[config.mk]
export PLATFORM = ihp-sg13g2
export DESIGN_NAME = and_n_sweep_ctrl
export DESIGN_NICKNAME = d
export VERILOG_FILES = /design/src/rtl/and_n_sweep_pkg.sv /design/src/rtl/and_n_sweep_ctrl_sweep_settle_timer.sv /design/src/rtl/and_n_sweep_ctrl.sv
export SDC_FILE = /design/constraint.sdc
export NUM_CORES = 1
export LEC_CHECK = 0
export BUFFER_PORTS_ARGS = -buffer_cell sg13g2_buf_2
export CORE_MARGIN = 20
export CORE_UTILIZATION = 57
export CTS_CLUSTER_DIAMETER = 30
export DETAILED_ROUTE_END_ITERATION = 8
export PLACE_DENSITY = 0.81
export SLEW_MARGIN = 20
export SYNTH_ARGS = -nofsm -noshare
export SYNTH_HDL_FRONTEND = slang
export SYNTH_SLANG_ARGS = --single-unit
[constraint.sdc]
create_clock -name clk -period 1.59 [get_ports clk]
set_input_delay 0.2385 -clock clk [delete_from_list [all_inputs] [get_ports clk]]
set_output_delay 0.2385 -clock clk [all_outputs]
set_load 0.1 [all_outputs]
[src/rtl/and_n_sweep_pkg.sv]
// Shared types for the exhaustive AND-cell sweep controller.
// The sweep FSM state encoding is defined here.
package and_n_sweep_pkg;

  localparam int STATE_W = 3;

  typedef enum logic [STATE_W-1:0] {
    IDLE,
    DRIVE,
    SETTLE,
    CHECK,
    DONE
  } state_e;

endpackage

[src/rtl/and_n_sweep_ctrl_sweep_settle_timer.sv]
// Settle-window timer. Load it when a vector is driven, then count it down while settling.
// 'expired' marks the last settle cycle, so the window lasts exactly SETTLE_CYCLES cycles.
module sweep_settle_timer #(
  parameter int SETTLE_CYCLES = 8
) (
  input  logic clk,
  input  logic reset,
  input  logic load,
  input  logic en,
  output logic expired
);

  localparam int TW = $clog2(SETTLE_CYCLES + 1);

  logic [TW-1:0] count_q;
  logic [TW-1:0] count_d;

  always_comb begin
    count_d = count_q;
    if (load) begin
      count_d = TW'(SETTLE_CYCLES);
    end else if (en && (count_q != '0)) begin
      count_d = count_q - 1'b1;
    end
  end

  always_ff @(posedge clk) begin
    if (reset) begin
      count_q <= '0;
    end else begin
      count_q <= count_d;
    end
  end

  assign expired = (count_q == TW'(1));

endmodule

[src/rtl/and_n_sweep_ctrl.sv]
// Exhaustive sweep sequencer and checker for one N-input AND cell.
// Define AND_N_SWEEP_STOP_ON_FAIL_EN to end the sweep at the first mismatching vector.
module and_n_sweep_ctrl
  import and_n_sweep_pkg::*;
#(
  parameter int INPUT_SIZE    = 2,
  parameter int SETTLE_CYCLES = 8,
  parameter int ERR_W         = 16
) (
  input  logic                  clk,
  input  logic                  reset,
  input  logic                  start,
  output logic [INPUT_SIZE-1:0] dut_a,
  input  logic                  dut_z,
  output logic                  busy,
  output logic                  done,
  output logic                  pass,
  output logic [ERR_W-1:0]      err_count,
  output logic                  fail_valid,
  output logic [INPUT_SIZE-1:0] fail_vec
);

  if (INPUT_SIZE < 1) begin : g_bad_input_size
    $error("and_n_sweep_ctrl: INPUT_SIZE must be >= 1");
  end
  if (SETTLE_CYCLES < 1) begin : g_bad_settle
    $error("and_n_sweep_ctrl: SETTLE_CYCLES must be >= 1");
  end

`ifdef AND_N_SWEEP_STOP_ON_FAIL_EN
  localparam bit STOP_ON_FAIL = 1'b1;
`else
  localparam bit STOP_ON_FAIL = 1'b0;
`endif

  state_e                  state_q;
  logic [INPUT_SIZE:0]     vec_q;
  logic [INPUT_SIZE:0]     vec_d;
  logic [INPUT_SIZE-1:0]   dut_a_q;
  logic                    busy_q;
  logic                    done_q;
  logic                    pass_q;
  logic [ERR_W-1:0]        err_q;
  logic [ERR_W-1:0]        err_d;
  logic                    fail_valid_q;
  logic [INPUT_SIZE-1:0]   fail_vec_q;
  logic                    expected;
  logic                    mismatch;
  logic                    finish_sweep;
  logic                    timer_expired;

  // The extra counter bit is the carry out of the last vector, which ends the sweep.
  assign vec_d        = vec_q + 1'b1;
  assign expected     = &dut_a_q;
  assign mismatch     = (dut_z !== expected);
  assign err_d        = (mismatch && (err_q != '1)) ? err_q + 1'b1 : err_q;
  assign finish_sweep = vec_d[INPUT_SIZE] || (STOP_ON_FAIL && mismatch);

  sweep_settle_timer #(
    .SETTLE_CYCLES(SETTLE_CYCLES)
  ) u_settle_timer (
    .clk    (clk),
    .reset  (reset),
    .load   (state_q == DRIVE),
    .en     (state_q == SETTLE),
    .expired(timer_expired)
  );

  always_ff @(posedge clk) begin
    if (reset) begin
      state_q      <= IDLE;
      vec_q        <= '0;
      dut_a_q      <= '0;
      busy_q       <= 1'b0;
      done_q       <= 1'b0;
      pass_q       <= 1'b0;
      err_q        <= '0;
      fail_valid_q <= 1'b0;
      fail_vec_q   <= '0;
    end else begin
      case (state_q)
        IDLE: begin
          if (start) begin
            err_q        <= '0;
            fail_valid_q <= 1'b0;
            fail_vec_q   <= '0;
            pass_q       <= 1'b0;
            vec_q        <= '0;
            busy_q       <= 1'b1;
            state_q      <= DRIVE;
          end
        end
        DRIVE: begin
          dut_a_q <= vec_q[INPUT_SIZE-1:0];
          state_q <= SETTLE;
        end
        SETTLE: begin
          if (timer_expired) begin
            state_q <= CHECK;
          end
        end
        CHECK: begin
          err_q <= err_d;
          if (mismatch && !fail_valid_q) begin
            fail_valid_q <= 1'b1;
            fail_vec_q   <= dut_a_q;
          end
          vec_q <= vec_d;
          if (finish_sweep) begin
            done_q  <= 1'b1;
            busy_q  <= 1'b0;
            pass_q  <= (err_d == '0);
            dut_a_q <= '0;
            state_q <= DONE;
          end else begin
            state_q <= DRIVE;
          end
        end
        DONE: begin
          done_q  <= 1'b0;
          state_q <= IDLE;
        end
        default: begin
          state_q <= IDLE;
        end
      endcase
    end
  end

  assign dut_a      = dut_a_q;
  assign busy       = busy_q;
  assign done       = done_q;
  assign pass       = pass_q;
  assign err_count  = err_q;
  assign fail_valid = fail_valid_q;
  assign fail_vec   = fail_vec_q;

endmodule

# Word-level counts from Yosys, hierarchy flattened
# Index checks and enable logic that the tools add are counted.
# totals
ff_bits,34
in_bits,4
wordCells,70
# op_classes
add_sub_neg,3
n_eq_ne,11
mux,26
n_reduce_logical,19
# ops
operator,n
16-bit two-way mux,2
16-bit one-hot mux with 2 select lines,1
16-bit by 1-bit adder with 16-bit output (second input constant),1
16-bit logical NOT,1
16-bit inequality test (second input constant),1
3-bit two-way mux,4
3-bit one-hot mux with 4 select lines,1
2-bit AND reduction,5
4-bit two-way mux,2
2-bit inequality test (second input constant),4
1-bit one-hot mux with 2 select lines,4
2-bit one-hot mux with 2 select lines,2
2-bit nonzero test,4
3-bit by 2-bit == test with 1-bit output (second input constant),2
1-bit two-way mux,6
2-bit two-way mux,3
3-bit one-hot mux with 2 select lines,1
3-bit AND reduction,2
4-bit by 1-bit == test with 1-bit output (second input constant),1
4-bit nonzero test,1
4-bit by 1-bit subtractor with 4-bit output (second input constant),1
3-bit by 1-bit adder with 3-bit output (second input constant),1
3-bit by 1-bit == test with 1-bit output (second input constant),1
3-bit == test (second input constant),1
5 further kinds,7

# Depth between registers and ports, before layout
# Gate-level depths: netlist of run 1.
# depth
depth_word,7
ltp_mapped,7
ltp_nobuf,5

# Cells and area by module
# A second synthesis of run 1 with hierarchy kept.
# hier_totals
cells_unflattened,235
hier_area_um2,3581.4
# by_module_without_submodules
mod,n_inst,cells_each,area_each_um2,seq_area_each_um2
and_n_sweep_ctrl,1,211,3202.2,1469.7
sweep_settle_timer,1,24,379.2,196.0

# Least setup slack after synthesis of run 1
# OpenSTA, ideal clock, no wires.
# synth_timing
path_kind,reg2reg
from,reg err_q[0] (netlist: err_count[0])
to,reg err_q[9] (netlist: err_count[9])
t_arrival_ns,1.413
path_slack_ns,0.056
stages_incl_launch_ff,6
synth_period_minus_slack_ns,1.534
cell_sequence,dfrbpq_1 nand3_1 nor2_2 nand3_1 a21o_1 a21o_1
# synth_via
elab_chain_len,4
word_cells_on_any_way,5
classes_between,add/sub (1); eq/ne (1); mux (2); reduce/logical (1)
# synth_lines
item,line_no,source
from (decl),and_n_sweep_ctrl.sv:43,logic [ERR_W-1:0] err_q;
from (signal assigned),and_n_sweep_ctrl.sv:103,err_q <= err_d;
"parallel branches: the longest is 2 deep, another holds 16-bit by 1-bit adder with 16-bit output",-,
16-bit two-way mux *,and_n_sweep_ctrl.sv:56,assign err_d = (mismatch && (err_q != '1)) ? err_q + 1'b1 : err_q;
16-bit one-hot mux with 2 select lines *,and_n_sweep_ctrl.sv:81,case (state_q)
# Mark *: on every way between the ends.
# A chain may end at the register's enable or synchronous reset.

# Worst setup path in the final report of run 1
# Ends and elaborated chain as after synthesis.

==> summary.md, run 1 <==
| Metric | Value |
|---|---|
| Fin Setup TNS | 0 ns |
| H-tree Lvls | 3 |
| DR top layer | Metal5 |
| Synthesized cell area | 0.00351 sq mm |
| WL Metal4 | 180 um |
| Placer Congestion | 0.497 |
| Critical Path End Type | flop |
| Comb power frac | 8.4% |
| Wire length on Metal3 | 3.12 mm |
| R2R setup slack | 0.24 ns |
| Setup slack after layout | 0.239 ns |
| Clock Sink Count | 34 |
| Ant diodes | 0 |
| Int Pwr | 1.44 mW |
| Switching fraction of total power | 19.0% |
| Vias per inst | 5.90 |
| Later-pin clock latency in the skew report | 0.23 ns |
| Final setup vio count | 0 |
| Max clock buf depth | 2 |
| Die H | 119 um |
| Post-cts sizing count | 0 |
| Hold slack | 0.179 ns |
| Synth Register Bits | 34 |
| Tapcells | 0 |
| Num CTS Buffers | 9 |
| Period utilisation layout | 85.0% |
| WHS Endpoint | fail_valid |
| Most used DFF post-synth | dfrbpq_1 |
| Gr usage total | 6.91% |
| Util after Layout | 70.4% |
| Row count | 20 |
| DR WL/cell | 21.2 um |
| Reg2reg start | err_count[0] |
| Clock Skew | 0.00923 ns |
| Routed wire length | 6.54 mm |
| Fin area | 0.00416 sq mm |
| DRT Pass-1 Iters | 4 |
| Sequential power share | 67.2% |
| Dpl ws | 0.297 ns |
| DRT iter0 DRCs | 70 |
| Hold wc startpoint | reset |
| Highest Clock Rate | 0.740 GHz |
| Final min period | 1.35 ns |
| Port Buf Inserts | 27 |
| Worst vdd ir | 3.21 mV |
| Cells on worst reg2reg path | 5 |
| Pins over their fanout limit | 0 |
| Hold buffer count at cts | 0 |
| Core area | 0.00591 sq mm |
| Cell Pwr Density | 427 mW/mm^2 |
| Vias in the first global route | 1837 |
| Initial antenna violation count | 0 |
| Number of nets in the layout | 308 |
| DRC errors left | 0 |
| Placed inst area | 0.00400 sq mm |
| IO Pins | 28 |
| Critical Setup Path Class | reg -> reg |
| Final hold violation count | 0 |
| FF-to-FF End | err_count[9] |
| Routed via count | 1816 |
| First-pass GRT wire length | 10.9 mm |
| Layout area overhead | 18.5% |
| GRT Residual Overflow | 0 |
| Seq/Total Area, Yosys | 47.4% |
| # Max-Cap Violations | 0 |
| Yosys cell types | 31 |
| Mean Syn Cell Area | 15.3 sq um |
| Worst-path clk slew | 0.05 ns |
| Pin count of the biggest net entering global routing | 9 |
| CP Launch Type | flop |
| Fraction of layout cells with a size suffix above 1 | 12.7% |
| Synth warn | 1 |
| Net Sw Power | 0.337 mW |
| Metal2 wire length | 3.23 mm |
| Post-CTS Setup Inserts | 0 |
| HP Class | in -> reg |
| Hpwl dp | 4.94 mm |
| Clock power share | 24.5% |
| Worst path arrival time | 1.47 ns |
| Initial core utilization | 59.4% |
| Slew @ Worst Pin | 0.304 ns |
| Syn Inst Count | 229 |
| ANT nets after route | 0 |
| Slew Limit Fails | 0 |
| Status | complete, no violations |
| Rel. slew slack | 87.9% |
| Required @ worst endpoint | 1.70 ns |
| Crit-path max FO | 8 |
| Leak pwr | 125 nW |
| Hold depth | 2 |
| TritonCTS clock tree | built |
| CTS Root Cell | buf_4 |
| Die area | 0.0140 sq mm |
| RSZ-0062 raised after global routing | no |
| Most frequent cells in the layout | dfrbpq_1, tiehi, nand2_1, buf_2, a21oi_1 |
| Die width | 119 um |
## cells in the mapped netlist, types with 3 or more instances
library cell	instances	area, sq um
a21o_1	5	63.5
o21ai_1	14	127
nor2b_1	4	36.3
a22oi_1	5	54.2
mux2_1	5	90.7
nor2_1	13	94.3
dfrbpq_1	34	1670
xnor2_1	3	43.5
nand2b_1	4	36.3
nor4_1	11	120
and2_1	9	81.6
buf_4	3	43.5
nand3b_1	3	38.1
buf_1	5	36.3
nand4_1	9	98.0
nand3_1	11	99.8
a21oi_1	21	191
nand2_1	29	210
inv_1	10	54.4
nor3_1	17	154
## layer usage
metal   global-route usage [%]  vias to the layer above
Metal1                       -                      961
Metal2                    17.0                      815
Metal3                    11.3                       38
Metal4                       0                        2
Metal5                       0                        -
## power by group through the flow
stage	registers [mW]	logic (mW)	clock network, mW
finish	1.19	0.149	0.435
global route	1.19	0.166	0.475
CTS	1.19	0.145	0.448
detailed placement	1.21	0.144	0
global placement	1.21	0.144	0
floorplan	1.22	0.102	0
## state kept, by name, indices dropped and copies added, names as in the netlist
register / cells
busy: 1
done: 1
dut_a: 2
err_count: 16
fail_valid: 1
fail_vec: 2
pass: 1
state_q: 3
u_settle_timer.count_q: 4
vec_q: 3
## logic make-up after synthesis
| group | Yosys count | share of synthesized area, % |
|---|---|---|
| AOI/OAI and AO/OA | 46 | 12.8 |
| xor gates and xnor gates | 4 | 1.65 |
| buffers and inverters | 20 | 4.34 |
| DFF | 34 | 47.4 |
| muxes | 5 | 2.58 |
| other | 1 | 0.207 |
| and+or+nand+nor | 119 | 31.0 |
## critical path, cell delays in order, from the launching register on
cell and delay [ns]:
dfrbpq_1 0.28, nand3_1 0.28, nor2_2 0.18, nand3_1 0.22, a21o_1 0.17, a21o_1 0.11
## metrics by stage
step | total power [mW] | cells
final | 1.78 | 308
after global placement | 1.35 | 293
after CTS | 1.79 | 308
after floorplan | 1.32 | 262
after global routing | 1.84 | 308
after detailed placement | 1.35 | 293
## how the worst max path moves through the flow
stage | slack, ns | depth (start not counted) | from | to
after floorplan | 0.06 | 5 | err_count[0] | err_count[9]
after global placement | 0.34 | 5 | err_count[1] | err_count[9]
after detailed placement | 0.30 | 5 | err_count[0] | err_count[9]
after CTS | 0.27 | 5 | err_count[0] | err_count[9]
final | 0.24 | 5 | err_count[0] | err_count[9]
after global routing | 0.14 | 5 | err_count[0] | err_count[9]
## cell type report
cell class,count,area (sq um)
clock inverter,6,32.7
sequential,34,1670
clock buffer,9,131
timing repair buffer,41,347
inverter,10,54.4
multi-input combinational,174,1690
tie,34,247
fill,301,1750
(Power assumes the default switching activity.)
==> run 2, diff against run 1 <==
--- a/config.mk
+++ b/config.mk
@@ -5,12 +5,13 @@
 export SDC_FILE = /design/constraint.sdc
 export NUM_CORES = 1
 export LEC_CHECK = 0
+export ABC_AREA = 1
 export BUFFER_PORTS_ARGS = -buffer_cell sg13g2_buf_2
 export CORE_MARGIN = 20
-export CORE_UTILIZATION = 57
+export CORE_UTILIZATION = 52
 export CTS_CLUSTER_DIAMETER = 30
 export DETAILED_ROUTE_END_ITERATION = 8
-export PLACE_DENSITY = 0.81
+export PLACE_DENSITY = 0.77
 export SLEW_MARGIN = 20
 export SYNTH_ARGS = -nofsm -noshare
 export SYNTH_HDL_FRONTEND = slang
==> constraint.sdc (replaced) <==
create_clock -name clk -period 1.09 [get_ports clk]
set_input_delay 0.1635 -clock clk [delete_from_list [all_inputs] [get_ports clk]]
set_output_delay 0.1635 -clock clk [all_outputs]
set_load 0.1 [all_outputs]
==> run 2 against run 1 <==
  * The flow now finishes with violations (negative setup slack)
  * Cell area is 23% higher
  * Core utilization grew 8.5 points
  * Synthesized area rose by 0.88%
  * Global-route usage increased by 0.16 points
  * Critical endpoint is now pass
==> summary.md, run 2 <==
| Metric | Value |
|---|---|
| Failing checks | negative setup slack |
| Setup crit end | pass |
| Die area | 0.0150 sq mm (+7.0%) |
| Tapcells | 0 (unchanged) |
| Layout area overhead | 45.1% |
| Synth area leader | dfrbpq_1 |
| Worst-path clk slew | 0.05 ns (about the same) |
| Worst-path cell chain | nand2_2 > xor2_1 > nor2_2 > buf_2 > nand3_1 > xnor2_1 > nor2_1 > nand2_1 > nor2_2 > nand3_1 > nor2_1 > nand3_1 > a21oi_1 |
| Final hold violation count | 0 (unchanged) |
| Layout fillers | 289 (-4.0%) |
| Die width | 123 um (+3.4%) |
| Num CTS Buffers | 9 (unchanged) |
| Simple logic cell fraction of the synthesized area | 33.9% (+3.0 points) |
| FF-to-FF End | pass |
| First-pass GRT wire length | 12.2 mm (+12%) |
| Slew Limit Fails | 0 (unchanged) |
| RSZ-0062 raised after global routing | yes |
| Multi-input logic area | 0.00179 sq mm (+5.9%) |
| Seq/Total Area, Yosys | 47.0% (-0.41 points) |
| Pwr Total | 2.77 mW (+56%) |
| CP startpoint | dut_a[0] |
| Final min period | 1.50 ns (+0.149 ns) |
| Largest family of logic cells by synthesized area | simple AND/OR/NAND/NOR gates |
| Critical Path Slowest Stage Cell | dfrbpq_2 |
| Complex-gate fraction of the synthesized area | 9.78% (-3.0 points) |
| XOR/XNOR share of the synthesized area | 3.69% (+2.0 points) |
| Reg2reg start | dut_a[0] |
| DRT Pass-1 Iters | 4 (unchanged) |
| Cells on worst reg2reg path | 13 (+8) |
| GRT Residual Overflow | 0 (unchanged) |
| Clock Sink Count | 34 (unchanged) |
| Hold slack | 0.0976 ns (-0.0811 ns) |
| Cell family with most CP delay | simple AND/OR/NAND/NOR gates |
| Wire length on Metal3 | 2.94 mm (-5.7%) |
| Required @ worst endpoint | 1.19 ns (-0.51 ns) |
| Initial core utilization | 54.4% (-5.0 points) |
| Die H | 123 um (+3.4%) |
| WL Metal4 | 332 um (+84%) |
| Worst path arrival time | 1.60 ns (+0.13 ns) |
| HP Class | in -> reg |
| Leading post-synthesis cells by cell area | dfrbpq_1, nand2_1, a21oi_1, nor2_1, nand3_1 |
| Status | complete, but fails checks |
| Metal2 wire length | 4.37 mm (+35%) |
| Share of the synthesized area in the top cell type | 47.0% (-0.41 points) |
| DR top layer | Metal4 |
| Synth warn | 1 (unchanged) |
| Syn Inst Count | 264 (+15%) |
| Placed Cells | 410 (+40%) |
| CTS Root Cell | buf_4 |
| Vias in the first global route | 2128 (+16%) |
| Port Buf Inserts | 27 (unchanged) |
| Multiplexer area fraction after synthesis | 0% (-2.6 points) |
| Cell Pwr Density | 538 mW/mm^2 (+26%) |
| Max clock buf depth | 2 (unchanged) |
| Most common cell in the synthesized netlist | nand2_1 |
| Mean Syn Cell Area | 13.4 sq um (-12%) |
| Hpwl dp | 5.75 mm (+16%) |
| Dpl ws | -0.404 ns (-0.701 ns) |
| Initial antenna violation count | 0 (unchanged) |
| Most frequent cells in the layout | buf_1, nand2_1, buf_2, tiehi, a21oi_1 |
| Critical Setup Path Class | reg -> reg |
| Register area | 0.00170 sq mm (+2.1%) |
| Leak pwr | 115 nW (-8.0%) |
| Routed wire length | 7.65 mm (+17%) |
| Vias per inst | 4.85 (-18%) |
| Ant diodes | 0 (unchanged) |
| Number of nets in the layout | 436 (+42%) |
| # Max-Cap Violations | 0 (unchanged) |
| DRC errors left | 0 (unchanged) |
| Pin count of the biggest net entering global routing | 9 (unchanged) |
| Pins over their fanout limit | 0 (unchanged) |
| Stages on the worst setup path | 13 (+8) |
| Synthesized cell area | 0.00354 sq mm (+0.88%) |
| Core area | 0.00652 sq mm (+10%) |
| Critical Path End Type | flop |
| Rel. slew slack | 89.8% (+1.9 points) |
| Commonest cells in the netlist | nand2_1, dfrbpq_1, a21oi_1 |
| Fraction of layout cells with a size suffix above 1 | 26.1% (+13 points) |
| CP bufs+invs | 1 (+1) |
| Placer Congestion | 0.488 (-1.9%) |
| Gr usage total | 7.07% (+0.16 points) |
| Setup slack after layout | -0.410 ns (-0.649 ns) |
| Synth Register Bits | 34 (unchanged) |
| Worst path most repeated cell | nand3_1 |
| Non-filler instance count after layout | 437 (+42%) |
| Most common cell after layout, fill and taps aside | buf_1 |
| DRT iter0 DRCs | 98 (+40%) |
| Final setup vio count | 16 (+16) |
| R2R setup slack | -0.41 ns (-0.65 ns) |
| CP Launch Type | flop |
| Most used DFF post-synth | dfrbpq_1 |
| TritonCTS clock tree | built |
| Slew @ Worst Pin | 0.256 ns (-0.0472 ns) |
| H-tree Lvls | 3 (unchanged) |
| Crit-path max FO | 4 (-4) |
| Highest Clock Rate | 0.667 GHz (-9.9%) |
| DR WL/cell | 17.5 um (-18%) |
| Number of flip-flops in the largest register | 16 (unchanged) |
| Worst vdd ir | 9.96 mV (+210%) |
| Yosys cell types | 21 (-32%) |
| Clock Skew | 0.00733 ns (-0.00191 ns) |
| ANT nets after route | 0 (unchanged) |
| Later-pin clock latency in the skew report | 0.23 ns (about the same) |
| Period utilisation layout | 138% (+53 points) |
| Row count | 21 (+5.0%) |
| Routed via count | 2120 (+17%) |
| CP peak stage delay | 0.19 ns (-0.09 ns) |
| IO Pins | 28 (unchanged) |
==> run 2: worst reg2reg max path, delay by kind of cell, from the launching register on <==
kind / cells / stage delay [ns]
xor+xnor: 2 / 0.27
simple gates: 9 / 0.73
compound gates: 1 / 0.07
buf+inv: 1 / 0.11
flops: 1 / 0.19
==> run 2: final cells by class <==
| class | instances | share of cell area, % |
|---|---|---|
| inverter | 25 | 2.89 |
| tie | 34 | 4.80 |
| multi-input combinational | 197 | 34.8 |
| clock buffer | 10 | 2.68 |
| sequential | 34 | 33.1 |
| clock inverter | 6 | 0.635 |
| timing repair buffer | 131 | 21.2 |
==> run 2: cells by family after synthesis <==
family | count (synthesis)
buf+inv | 32
other cells | 1
xor+xnor | 9
simple gates | 150
flops | 34
compound gates | 38
==> run 2: worst min-delay path by stage <==
stage	startpoint	endpoint	slack [ns]	cells after the start
final	reset	u_settle_timer.count_q[3]	0.1	2
after global routing	reset	u_settle_timer.count_q[3]	0.08	2
after CTS	reset	u_settle_timer.count_q[3]	0.09	2
after detailed placement	busy	busy	0.30	2
after global placement	fail_vec[0]	fail_vec[0]	0.30	2
after floorplan	u_settle_timer.count_q[0]	u_settle_timer.count_q[0]	0.28	2
==> run 2: repair_timing <==
item                       in CTS  in global routing
setup endpoints to repair      27                 31
hold buffers                    0                  0
gates cloned                    0                  0
setup buffers                   8                 10
resized for setup              17                 25
pin swaps                      16                 22
==> run 2: per-layer routing <==
layer	vias to the layer above	track usage, %
Metal5	-	0
Metal4	0	0.0618
Metal3	56	9.98
Metal2	883	19.5
Metal1	1181	-
==> run 2: through the flow <==
step	instance area, sq um	TNS, ns	util [%]
6_report	5140	-2.66	78.9
5_1_grt	5140	-4.60	78.9
4_1_cts	5000	-2.49	76.7
3_5_place_dp	4730	-2.97	72.6
3_3_place_gp	4730	-2.00	72.6
2_1_floorplan	3860	-3.77	-
==> run 2: report_power, final <==
group | total [mW] | internal (mW) | switching (mW)
clock | 0.654 | 0.329 | 0.325
sequential | 1.75 | 1.74 | 0.0153
combinational | 0.360 | 0.135 | 0.226
total | 2.77 | 2.20 | 0.566
==> run 3, diff against run 2 <==
--- a/config.mk
+++ b/config.mk
@@ -5,12 +5,12 @@
 export SDC_FILE = /design/constraint.sdc
 export NUM_CORES = 1
 export LEC_CHECK = 0
-export ABC_AREA = 1
 export BUFFER_PORTS_ARGS = -buffer_cell sg13g2_buf_2
 export CORE_MARGIN = 20
 export CORE_UTILIZATION = 52
 export CTS_CLUSTER_DIAMETER = 30
 export DETAILED_ROUTE_END_ITERATION = 8
+export GPL_TIMING_DRIVEN = 0
 export PLACE_DENSITY = 0.77
 export SLEW_MARGIN = 20
 export SYNTH_ARGS = -nofsm -noshare
==> run 3 against run 2 <==
  * Critical path depth down 5
  * Count of clock-buffer cells in the layout stayed put
  * Global-route usage is 0.30 points higher
  * Critical endpoint is now err_count[3]
  * Highest routed layer is now Metal5
  * The flow still finishes with violations (negative setup slack)
  * First-iteration DRC count shrank 9.2%
  * Clock power decreased by 2%
==> summary.md, run 3 (synthesis gave the netlist of run 1 again) <==
| Metric | Value |
|---|---|
| Worst path arrival time | 1.26 ns (-0.34 ns) |
| Ant diodes | 0 (unchanged) |
| RSZ-0062 raised after global routing | yes |
| Die width | 122 um (-0.29%) |
| Pin count of the biggest net entering global routing | 9 (unchanged) |
| Routed via count | 2155 (+1.7%) |
| Hold slack | 0.194 ns (+0.0966 ns) |
| Slew Limit Fails | 0 (unchanged) |
| Later-pin clock latency in the skew report | 0.22 ns (about the same) |
| H-tree Lvls | 3 (unchanged) |
| Routed wire length | 8.34 mm (+9.0%) |
| CTS Root Cell | buf_4 |
| Most common cell after layout, fill and taps aside | buf_1 |
| First-pass GRT wire length | 12.0 mm (-1.5%) |
| Cell Pwr Density | 538 mW/mm^2 (about the same) |
| Status | complete, but fails checks |
| DRT iter0 DRCs | 89 (-9.2%) |
| Number of nets in the layout | 371 (-15%) |
| Crit-path max FO | 5 (+1) |
| Fin area | 0.00498 sq mm (-3.2%) |
| Setup slack after layout | -0.0613 ns (+0.348 ns) |
| HP Class | in -> reg |
| Final min period | 1.15 ns (-0.348 ns) |
| Highest Clock Rate | 0.869 GHz (+30%) |
| Rel. slew slack | 89.6% (-0.15 points) |
| Gr usage total | 7.38% (+0.30 points) |
| Placed inst area | 0.00409 sq mm (-14%) |
| Layout fillers | 277 (-4.2%) |
| Hpwl dp | 5.08 mm (-12%) |
| ANT nets after route | 0 (unchanged) |
| GRT Residual Overflow | 0 (unchanged) |
| DR WL/cell | 22.4 um (+28%) |
| Tapcells | 0 (unchanged) |
| Layout area overhead | 41.7% |
| Worst-path clk slew | 0.04 ns (about the same) |
| Fraction of layout cells with a size suffix above 1 | 29.0% (+2.9 points) |
| Die area | 0.0149 sq mm (-0.59%) |
| Hold buffer count at cts | 0 (unchanged) |
| Port Buf Inserts | 26 (-3.7%) |
| Vias per inst | 5.79 (+19%) |
| Die H | 122 um (-0.29%) |
| Vias in the first global route | 1938 (-8.9%) |
| Final hold violation count | 0 (unchanged) |
| TritonCTS clock tree | built |
| Pins over their fanout limit | 0 (unchanged) |
| Critical Path End Type | flop |
| DRC errors left | 0 (unchanged) |
| DRT Pass-1 Iters | 4 (unchanged) |
| Fin Setup TNS | -0.252 ns (+2.41 ns) |
| Slew @ Worst Pin | 0.260 ns (+0.00368 ns) |
| CP Launch Type | flop |
| Clock Skew | 0.00783 ns (+0.000503 ns) |
| Clock Sink Count | 34 (unchanged) |
| Final setup vio count | 11 (-5) |
| Critical Setup Path Class | reg -> reg |
| Period utilisation layout | 106% (-32 points) |
| Initial antenna violation count | 0 (unchanged) |
| Worst vdd ir | 6.95 mV (-30%) |
| Max clock buf depth | 2 (unchanged) |
| Most frequent cells in the layout | buf_1, buf_2, tiehi, nand2_1, dfrbpq_2 |
| IO Pins | 28 (unchanged) |
| Required @ worst endpoint | 1.20 ns (about the same) |
| Leak pwr | 127 nW (+10%) |
| Pwr Total | 2.68 mW (-3.2%) |
| Number of flip-flops in the largest register | 16 (unchanged) |
| Num CTS Buffers | 9 (unchanged) |
| Core area | 0.00648 sq mm (-0.58%) |
| Row count | 21 (unchanged) |
| Initial core utilization | 54.2% (-0.16 points) |
| # Max-Cap Violations | 0 (unchanged) |
| Failing checks | negative setup slack |
| Placer Congestion | 0.496 (+1.6%) |
[run 3: cell types whose count changed in the layout (fill, tap and decap cells not counted), sizes merged, moves of 11 or more]
| cell | delta |
|---|---|
| nand2 | -48 |
| buf | -27 |
| inv | -15 |
| nor2 | -12 |
| nor4 | +12 |
| nor3 | +11 |
[run 3: final cells by class]
cell class	count	area (sq um)	area share, %
timing repair buffer	96	865	17.4
multi-input combinational	174	1850	37.1
clock buffer	10	138	2.77
clock inverter	6	32.7	0.656
tie	34	247	4.96
inverter	10	54.4	1.09
sequential	34	1700	34.2
buffer	8	92.5	1.86
[run 3: metrics by stage]
step                setup WS, ns  utilization [%]  cells
finish                   -0.0613             76.9    372
global route              -0.116             76.9    372
CTS                      -0.0399             71.6    343
detailed placement        -0.358             63.1    297
global placement          -0.145             62.1    288
floorplan                 -0.186                -    262
[run 3: per-layer routing]
metal	part of all wire, %	wire (um)	global-route usage, %
Metal5	0.30	25	0
Metal4	9.3	772	0.391
Metal3	41	3410	11.2
Metal2	49	4130	18.9
[run 3: report_power, final]
part	switching, mW	internal, mW
Sequential	0.0182	1.73
Clock	0.314	0.329
Combinational	0.181	0.108
Total	0.513	2.16
[run 3: worst paths after layout]
path	depth (start not counted)	startpoint	endpoint	slack (ns)
worst min register to register	2	busy	busy	0.30
worst max-delay path	8	err_count[12]	err_count[3]	-0.06
worst max register to register	8	err_count[12]	err_count[3]	-0.06
worst min-delay path	3	reset	err_count[9]	0.19
[run 3: worst max-delay path, stage by stage, from the launching register on]
cell and delay, ns:
dfrbpq_2 0.20, buf_8 0.08, nand4_1 0.15, nor4_2 0.21
buf_2 0.15, buf_2 0.08, nor4_2 0.03, o21ai_1 0.09
a21oi_1 0.05
[run 3: repair_timing]
item | CTS | global route
gates cloned | 0 | 0
hold endpoints to repair | 0 | 0
resized for setup | 32 | 25
setup buffers | 31 | 32
endpoints found under the setup margin | 26 | 22
pin swaps | 16 | 25
